==> src/rtl/sipo_frame_ctrl.sv <==
// sipo_frame_ctrl: serial-in/parallel-out frame assembler.
// Shifts in d on each d_valid strobe and, after WIDTH accepted bits, presents
// the assembled word on d0 behind a word_valid/word_ready handshake. Bits that
// arrive while a finished word is still waiting are dropped and flagged by the
// sticky overrun flag.
module sipo_frame_ctrl #(
    parameter int unsigned WIDTH     = 4,
    parameter int unsigned MSB_FIRST = 1
) (
    input  logic                       clk,
    input  logic                       rst,
    input  logic                       start,
    input  logic                       d,
    input  logic                       d_valid,
    output logic [WIDTH-1:0]           d0,
    output logic                       word_valid,
    input  logic                       word_ready,
    output logic                       busy,
    output logic [$clog2(WIDTH)-1:0]   bit_cnt,
    output logic                       overrun
);

    localparam int unsigned CNT_W = $clog2(WIDTH);
    localparam logic [CNT_W-1:0] LAST_BIT = CNT_W'(WIDTH - 1);

    typedef enum logic [1:0] {
        S_IDLE  = 2'd0,
        S_SHIFT = 2'd1,
        S_HOLD  = 2'd2
    } state_t;

    state_t                 r_state;
    logic [WIDTH-1:0]       r_sr;
    logic [WIDTH-1:0]       r_d0;
    logic                   r_word_valid;
    logic                   r_busy;
    logic [CNT_W-1:0]       r_bit_cnt;
    logic                   r_overrun;

    logic [WIDTH-1:0]       w_sr_next;
    logic                   w_last_bit;
    logic                   w_handshake;

    // Shift register contents after accepting the current d, in the configured bit order.
    always_comb begin
        w_sr_next = r_sr;
        if (MSB_FIRST != 0) begin
            w_sr_next = {r_sr[WIDTH-2:0], d};
        end else begin
            w_sr_next = {d, r_sr[WIDTH-1:1]};
        end
    end

    assign w_last_bit  = (r_bit_cnt == LAST_BIT);
    assign w_handshake = r_word_valid & word_ready;

    // Frame sequencer: state, shift register, counters and all registered outputs.
    always_ff @(posedge clk or posedge rst) begin
        if (rst) begin
            r_state      <= S_IDLE;
            r_sr         <= '0;
            r_d0         <= '0;
            r_word_valid <= 1'b0;
            r_busy       <= 1'b0;
            r_bit_cnt    <= '0;
            r_overrun    <= 1'b0;
        end else begin
            case (r_state)
                // Serial input is ignored until a new frame is armed.
                S_IDLE: begin
                    if (start) begin
                        r_state   <= S_SHIFT;
                        r_busy    <= 1'b1;
                        r_bit_cnt <= '0;
                        r_overrun <= 1'b0;
                        r_sr      <= '0;
                    end
                end

                // Accept one bit per strobe; the last bit publishes the word.
                S_SHIFT: begin
                    if (d_valid) begin
                        r_sr <= w_sr_next;
                        if (w_last_bit) begin
                            r_d0         <= w_sr_next;
                            r_word_valid <= 1'b1;
                            r_bit_cnt    <= '0;
                            r_state      <= S_HOLD;
                        end else begin
                            r_bit_cnt <= r_bit_cnt + CNT_W'(1);
                        end
                    end
                end

                // Word waits for the consumer; incoming bits are dropped and flagged.
                S_HOLD: begin
                    if (d_valid) begin
                        r_overrun <= 1'b1;
                    end
                    if (w_handshake) begin
                        r_word_valid <= 1'b0;
                        if (start) begin
                            // Zero-bubble restart; a fresh start clears the overrun flag.
                            r_state   <= S_SHIFT;
                            r_busy    <= 1'b1;
                            r_bit_cnt <= '0;
                            r_overrun <= 1'b0;
                            r_sr      <= '0;
                        end else begin
                            r_state <= S_IDLE;
                            r_busy  <= 1'b0;
                        end
                    end
                end

                default: begin
                    r_state      <= S_IDLE;
                    r_busy       <= 1'b0;
                    r_word_valid <= 1'b0;
                    r_bit_cnt    <= '0;
                end
            endcase
        end
    end

    assign d0         = r_d0;
    assign word_valid = r_word_valid;
    assign busy       = r_busy;
    assign bit_cnt    = r_bit_cnt;
    assign overrun    = r_overrun;

endmodule

==> config.mk <==
export PLATFORM = ihp-sg13g2
export DESIGN_NAME = sipo_frame_ctrl
export DESIGN_NICKNAME = d
export VERILOG_FILES = /design/src/rtl/sipo_frame_ctrl.sv
export SDC_FILE = /design/constraint.sdc
export NUM_CORES = 1
export LEC_CHECK = 0
export ABC_CLOCK_PERIOD_IN_PS = 2700
export BUFFER_PORTS_ARGS = -buffer_cell sg13g2_buf_2
export CAP_MARGIN = 40
export CORE_AREA = 30 30 93 96
export DETAILED_ROUTE_END_ITERATION = 8
export DIE_AREA = 0 0 123 126
export PLACE_DENSITY = 0.57
export SYNTH_ARGS = -nofsm -noshare
export SYNTH_HDL_FRONTEND = slang
export SYNTH_SLANG_ARGS = --single-unit
export TNS_END_PERCENT = 1
==> constraint.sdc <==
create_clock -name clk -period 2.7 [get_ports clk]
set_clock_uncertainty 0.1 [all_clocks]
set_input_delay 0 -clock clk [delete_from_list [all_inputs] [get_ports clk]]
set_output_delay 0 -clock clk [all_outputs]
set_load 0.01 [all_outputs]
==> results.toml, run 1 <==
[outcome]
status = "finished clean"

[routing]
dr.pass1.iters = 4
drt_wl_total_um = 2070
wl_per_cell_um = 25.0
drt_iter0_markers = 21
ant_nets = 0
vias = 475
drc = 0
viasPerCell = 5.72

[synthesis]
yosys.area_share.simple_pct = 18.9
syn_inst = 62
synth_fp_nets = 68
ys_top_cells_by_area = "dfrbpq_1 56%, mux2_1 12%, nand2b_1 3.7%"
synth_area_mm2 = 0.00122
ys_warn_count = 1
synth_area_per_cell_um2 = 19.7
synth.most_common_cell = "dfrbpq_1"
synth_comb_area_leader = "simple AND/OR/NAND/NOR gates"
synth_common_cells = "14 x dfrbpq_1, 8 x mux2_1, 5 x nand2b_1, 5 x nor2b_1, 5 x o21ai_1"
synth_area_leader_cell = "dfrbpq_1"
synth_xor_area_share_pct = 1.19
synth_seq_cells = 14
ys_seq_area_share_pct = 56.3
yosys-mux-area-fraction_pct = 11.9
synth_cell_types = 20
synth_top_area_share_pct = 56.3
ys.flop_type = "dfrbpq_1"
synth_compound_area_share_pct = 8.03

[worst_setup_path]
cp-start-kind = "flop"
cp_top_family = "simple AND/OR/NAND/NOR gates"
path_max_fanout = 8
crit_path_end_kind = "flop"
path_class = "flop to flop"
critical-path-slowest-cell = "dfrbpq_1"
crit_chain = "buf_1 > nor2b_2 > and2_1 > mux2_1"
cpPeakStageDelay_ps = 210
cp.arrival_ps = 1070
required_ps = 2660
worst-path-buf-inv = 1

[global_routing]
grt_pass1_wl_um = 3250
gr-usage-all-layers_pct = 1.97
first_global_vias = 515
grt.overflow.total = 0
grt_start_max_net_pins = 9
antenna_found_initial = 0

[pwr]
powerDensity_mw_per_mm2 = 508
peakVddDrop_mv = 2.44
cellLeakagePower_nw = 168
fin_total_pwr_mw = 0.718

[hold_path]
hp-class = "input pin to flop"

[sta]
period_share_pct = 41.1
max-slew-margin-rel_pct = 91.9
timing.final.ws_setup_ps = 1590
hold_ws_ps = 18.7
tns_ps = 0
finalMaxSlewViolations = 0
worst_pin_slew_ps = 203
drv_fanout = 0
final-setup-viol-count = 0
final_hold_viol_count = 0
clock.fmax_ghz = 0.901
fin_crit_ps = 1110
grt_setup_unrepaired = "false"

[layout]
fill_cells = 260
fin_nets = 91
diodes = 0
fin_util_pct = 35.2
drive_above_1_share_pct = 24.1
area_delta_synth_final_pct = 15.9

[place]
dp_slack_ps = 1600
gp_congestion = 0.493
hpwl_um = 1640
port_buffers = 14

[floorplanning]
start_util_pct = 30.4
die_w_um = 123
ios = 15
dieArea_mm2 = 0.0155
num_rows = 17
num_tap_cells = 0
core-area_mm2 = 0.00401
die_h_um = 126

[cts]
holdBufCountCts = 3
clock_latency_ps = 170
cts_buffers = 3
cts-resized-gates = 0
root_buffer = "buf_2"
tritoncts = "built"
cts_setup_buffers = 0
htree_num_levels = 1
clockBufferDepth = 2
clk_transition_reported_paths_ps = 70
clock_sinks = 14

[flow_run]
drv_cap = 0
## area by class of cell
type                       instances  area [um^2]  area share [%]
multi-input combinational         43          488            34.5
clock buffer                       3         27.2            1.93
inverter                           4         21.8            1.54
sequential                        14          686            48.5
timing repair buffer              19          191            13.5
## path summary, 6_finish.rpt
path	startpoint	end	slack, ps	depth (start not counted)
max	r_state[0]	d0[0]	1590	4
min	start	busy	20	4
max reg2reg	r_state[0]	d0[0]	1590	4
min reg2reg	overrun	overrun	190	2
max in group asynchronous	rst	busy	2140	3
min in group asynchronous	rst	r_sr[1]	90	2
## metrics by stage
stage          cell area [um^2]  std cells
5_1_grt                    1410         83
2_1_floorplan              1220         62
6_report                   1410         83
4_1_cts                    1410         83
3_5_place_dp               1340         77
3_3_place_gp               1340         77
## logic make-up (layout without fill, tap and decap cells)
family                    after synthesis  count (layout)
muxes                                   8               8
buffers and inverters                   5              26
and+or+nand+nor                        24              24
AOI/OAI and AO/OA                      10              10
DFF                                    14              14
xor gates and xnor gates                1               1
## worst register-to-register path, stage by stage (launching register included)
cell	delay, ps
dfrbpq_1	210
buf_1	150
nor2b_2	170
and2_1	190
mux2_1	180
## report_power, final
part           switching (mW)  internal [mW]  total [mW]
registers              0.0421          0.394       0.436
logic                  0.0967          0.125       0.222
clock network          0.0379         0.0224      0.0604
total                   0.177          0.541       0.718
## state kept, by name (all words and copies together), names as in the netlist
signal,cells
d0,4
busy,1
bit_cnt,2
word_valid,1
r_state,2
overrun,1
r_sr,3
## layer usage
layer	track usage (%)	vias to the layer above	wire length [um]	part of all wire [%]
Metal4	0	0	25	1.2
Metal1	-	262	-	-
Metal2	4.45	206	987	48
Metal5	0	-	0	0
Metal3	3.51	7	1060	51
## cells in the final DEF (no fill, tap or decap), drive strengths merged
master,Yosys,layout
buf,1,19
dfrbpq,14,14
mux2,8,8
nor2b,6,6
nand2b,5,5
o21ai,5,5
inv,4,4
a21oi,4,4
nand3b,3,3
nor2,3,3
dlygate4sd3,0,3
nand2,2,2
or2,2,2
and3,1,1
and2,1,1
nor4,1,1
xor2,1,1
a22oi,1,1
No activity file was read; power rests on OpenSTA's default activity.
==> run 2: changes to the inputs <==
ABC_AREA = 1   (was not set)
ABC_CLOCK_PERIOD_IN_PS = 1000   (was 2700)
PLACE_DENSITY = 0.58   (was 0.57)
clock period = 1 ns   (was 2.7 ns; I/O delays follow)
==> results.toml, run 2 <==
[cts]
clock_latency_ps = 180
clk_transition_reported_paths_ps = 80
clockBufferDepth = 2
root_buffer = "buf_2"
cts_buffers = 3
clock_sinks = 14
htree_num_levels = 1
tritoncts = "built"

[place]
gp_congestion = 0.487
port_buffers = 14
placed_area_mm2 = 0.00134
hpwl_um = 1730

[worst_setup_path]
path_class = "flop to flop"
required_ps = 950
path_max_fanout = 8
cp-start-kind = "flop"
cp.arrival_ps = 870
r2r_cells = 5
crit_path_end_kind = "flop"

[synthesis]
synth_seq_cells = 14
synth_area_leader_cell = "dfrbpq_1"
syn_inst = 74
synth_top_area_share_pct = 57.7
ys_seq_area_share_pct = 57.7
synth_common_cells = "26 x nand2_1, 14 x dfrbpq_1, 7 x nand3_1, 7 x o21ai_1, 6 x inv_1"
synth.most_common_cell = "nand2_1"
synth_cell_types = 16
synth_area_mm2 = 0.00119
synth_area_per_cell_um2 = 16.1
ys_warn_count = 1
ys_top_cells_by_area = "dfrbpq_1 58%, nand2_1 16%, nand3_1 5.3%"
ys.flop_type = "dfrbpq_1"
synth_fp_nets = 80

[layout]
layout_common_cells = "26 x nand2_1, 19 x buf_2, 12 x dfrbpq_1"
finalInstanceArea_mm2 = 0.00143
fin_nets = 106
drive_above_1_share_pct = 28.6
diodes = 0
area_delta_synth_final_pct = 20.2
final_common_cell = "nand2_1"
largest_reg_flops = 4

[flow_run]
drv_cap = 0

[floorplanning]
ios = 15
die_h_um = 126
num_rows = 17
start_util_pct = 29.6
core-area_mm2 = 0.00401
num_tap_cells = 0
die_w_um = 123
dieArea_mm2 = 0.0155

[sta]
drv_fanout = 0
grt_setup_unrepaired = "false"
final_hold_viol_count = 0
finalMaxSlewViolations = 0
final-setup-viol-count = 0
worst_pin_slew_ps = 183
tns_ps = 0
clock.fmax_ghz = 1.08
max-slew-margin-rel_pct = 92.7
fin_crit_ps = 925
period_share_pct = 92.5

[routing]
ant_nets = 0
drc = 0
viasPerCell = 5.31
wl_per_cell_um = 21.7
drt_wl_total_um = 2120
vias = 520
dr.pass1.iters = 4
drt_iter0_markers = 58

[global_routing]
antenna_found_initial = 0
first_global_vias = 533
gr-usage-all-layers_pct = 1.95
grt.overflow.total = 0
grt_start_max_net_pins = 9
grt_pass1_wl_um = 3250

[pwr]
fin_total_pwr_mw = 1.93
peakVddDrop_mv = 7.00
cellLeakagePower_nw = 166
powerDensity_mw_per_mm2 = 1350

[outcome]
status = "finished clean"

[hold_path]
hp-class = "input pin to asynchronous set/reset pin"
[run 2: worst paths after layout]
path	from	to	slack (ps)
hold / removal	rst	r_state[0]	60
setup / recovery	r_state[0]	d0[1]	80
min in group clk	word_ready	word_valid	60
hold reg to reg	d0[2]	d0[2]	200
max in group asynchronous	rst	d0[3]	530
setup reg to reg	r_state[0]	d0[1]	80
[run 2: critical path, cell delays in order (launching register included)]
cell and delay, ps:
dfrbpq_2 250, nand2_2 90, nor2b_2 70, nand2b_2 70
buf_2 120, o21ai_1 90
[run 2: stage by stage]
step / hold slack, ps / util, % / std cells / worst slack, ps
floorplan: 2.79 / - / 74 / 138
global placement: 82.4 / 33.4 / 92 / 81.3
detailed placement: 79.7 / 33.4 / 92 / 61.2
CTS: 56.5 / 35.3 / 98 / 31.4
global route: 65.9 / 35.6 / 98 / 20.2
finish: 59.9 / 35.6 / 98 / 75.2
[run 2: cell type report]
cell class | count | area (um^2)
Sequential cell | 14 | 689
Multi-Input combinational cell | 51 | 426
Clock buffer | 3 | 27.2
Inverter | 8 | 61.7
Fill cell | 277 | 2580
Timing Repair Buffer | 22 | 223
[run 2: kinds of logic (layout without fill, tap and decap cells)]
group | count (synthesis) | in the layout | synth area share [%]
AO/OA/AOI/OAI | 7 | 7 | 5.34
buffers and inverters | 9 | 33 | 6.41
flip-flops | 14 | 14 | 57.7
AND/OR/NAND/NOR | 44 | 44 | 30.5
[run 2: power by group]
| part | switching [mW] | internal (mW) | total (mW) |
|---|---|---|---|
| Combinational | 0.295 | 0.265 | 0.560 |
| Sequential | 0.112 | 1.09 | 1.20 |
| Clock | 0.111 | 0.0606 | 0.172 |
[run 2: repair_timing]
| action | 4_1_cts | 5_1_grt |
|---|---|---|
| resized for setup | 0 | 2 |
| setup buffers | 0 | 1 |
| endpoints found under the setup margin | 0 | 9 |
| hold buffers | 3 | 0 |
| endpoints found under the hold margin | 6 | 0 |
[run 2: layer usage]
metal	GRT usage, %	up-vias	wire length (um)
Metal3	2.86	6	890
Metal2	5.26	221	1210
Metal1	-	293	-
Metal5	0	-	0
Metal4	0	0	23
==> run 3: changes to the inputs <==
==> constraint.sdc (replaced) <==
create_clock -name clk -period 1 [get_ports clk]
set_clock_uncertainty 0.1 [all_clocks]
set_input_delay 0.05 -clock clk [delete_from_list [all_inputs] [get_ports clk]]
set_output_delay 0.05 -clock clk [all_outputs]
set_load 0.01 [all_outputs]
==> results.toml, run 3 (synthesis gave the netlist of run 2 again) <==
[layout]
diodes = 0
register_area_um2 = 688
final_common_cell = "nand2_1"
layout_common_cells = "26 x nand2_1, 17 x buf_2, 13 x dfrbpq_1"
area_delta_synth_final_pct = 22.0
multiInputGateArea_um2 = 426
fin_nets = 110
fin_util_pct = 36.2
fin_cells = 102
drive_above_1_share_pct = 25.5
largest_reg_flops = 4
finalInstanceArea_mm2 = 0.00145
fill_cells = 264

[sta]
timing.final.ws_setup_ps = 46.4
finalMaxSlewViolations = 0
worst_pin_slew_ps = 190
period_share_pct = 95.4
final-setup-viol-count = 0
tns_ps = 0
clock.fmax_ghz = 1.05
max-slew-margin-rel_pct = 92.4
final_hold_viol_count = 0
hold_ws_ps = 28.5
drv_fanout = 0
fin_crit_ps = 954

[routing]
viasPerCell = 5.50
wl_per_cell_um = 21.7
drt_wl_total_um = 2210
drc = 0
drt_iter0_markers = 24
vias = 561
dr.pass1.iters = 4
ant_nets = 0

[place]
gp_congestion = 0.489
port_buffers = 14
placed_area_mm2 = 0.00135
dp_cells = 92
dp_slack_ps = 39.3
hpwl_um = 1750

[cts]
cts_buffers = 3
clock_sinks = 14
tritoncts = "built"
clk_transition_reported_paths_ps = 80
root_buffer = "buf_2"
htree_num_levels = 1
clockBufferDepth = 2
clock_latency_ps = 170

[worst_setup_path]
crit_path_end_kind = "flop"
cp.arrival_ps = 920
critical-path-slowest-cell = "dlygate4sd3_1"
ff2ff_setup_slack_ps = 50
cp-start-kind = "input pin"
required_ps = 960
crit_chain = "dlygate4sd3_1 > buf_2 > inv_1 > nand2_1 > nor2b_2 > nand3_1 > nand2_1 > nand2_1"
r2r-end = "r_sr[2]"
timing.rr.start = "r_state[0]"
r2r_cells = 6
cpPeakStageDelay_ps = 340
path_max_fanout = 3
path_class = "input pin to flop"
cpMostUsedCell = "nand2_1"

[pwr]
fin_total_pwr_mw = 1.95
cellLeakagePower_nw = 167
peakVddDrop_mv = 9.90
powerDensity_mw_per_mm2 = 1350

[global_routing]
antenna_found_initial = 0
grt.overflow.total = 0
gr-usage-all-layers_pct = 1.97
grt_pass1_wl_um = 3270
first_global_vias = 527
grt_start_max_net_pins = 9

[floorplanning]
die_w_um = 123
die_h_um = 126
dieArea_mm2 = 0.0155
num_rows = 17
core-area_mm2 = 0.00401
start_util_pct = 29.6
ios = 15
num_tap_cells = 0

[flow_run]
drv_cap = 0

[hold_path]
hp-class = "input pin to flop"
min_from = "d_valid"
hold-path-cell-count = 4
hold_end = "overrun"

[outcome]
status = "finished clean"
run 3: changes by cell type in the layout (fill, tap and decap cells not counted):
| cell | delta |
|---|---|
| buf_1 | +6 |
| buf_2 | -2 |
| dfrbpq_1 | +1 |
| dfrbpq_2 | -1 |
| buf_4 | +1 |
| dlygate4sd3_1 | -1 |
run 3: final cells by class:
| class | instances | area share, % |
|---|---|---|
| clock buffer | 3 | 1.88 |
| multi-input combinational | 51 | 29.4 |
| timing repair buffer | 26 | 17.0 |
| inverter | 8 | 4.26 |
| sequential | 14 | 47.4 |
run 3: worst max path at each step:
stage / from / to / slack [ps] / cells past startpoint
final: start / r_sr[2] / 50 / 8
after global routing: word_valid / r_sr[1] / -10 / 6
after CTS: r_state[0] / d0[3] / 3 / 5
after detailed placement: r_state[0] / d0[3] / 40 / 5
after global placement: r_state[0] / d0[1] / 50 / 6
after floorplan: r_state[0] / d0[0] / 140 / 5
run 3: timing repair:
action / 4_1_cts / 5_1_grt
setup buffers: 0 / 5
endpoints found under the hold margin: 4 / 0
setup endpoints to repair: 0 / 8
hold buffers: 2 / 0
resized for setup: 0 / 1
run 3: where the power goes:
group	internal, mW	switching, mW
clock network	0.0606	0.109
logic	0.277	0.311
registers	1.09	0.110
total	1.42	0.530
run 3: metal layers:
metal	vias up	global-route usage (%)	routed length [um]	part of all wire, %
Metal1	301	-	-	-
Metal5	-	0	0	0
Metal3	12	2.90	932	42
Metal2	248	5.29	1200	54
Metal4	0	0	77	3.5
run 3: worst max-delay path, delay by kind of cell:
| kind | cells | cell delay (ps) |
|---|---|---|
| buf+inv | 3 | 460 |
| simple gates | 5 | 410 |
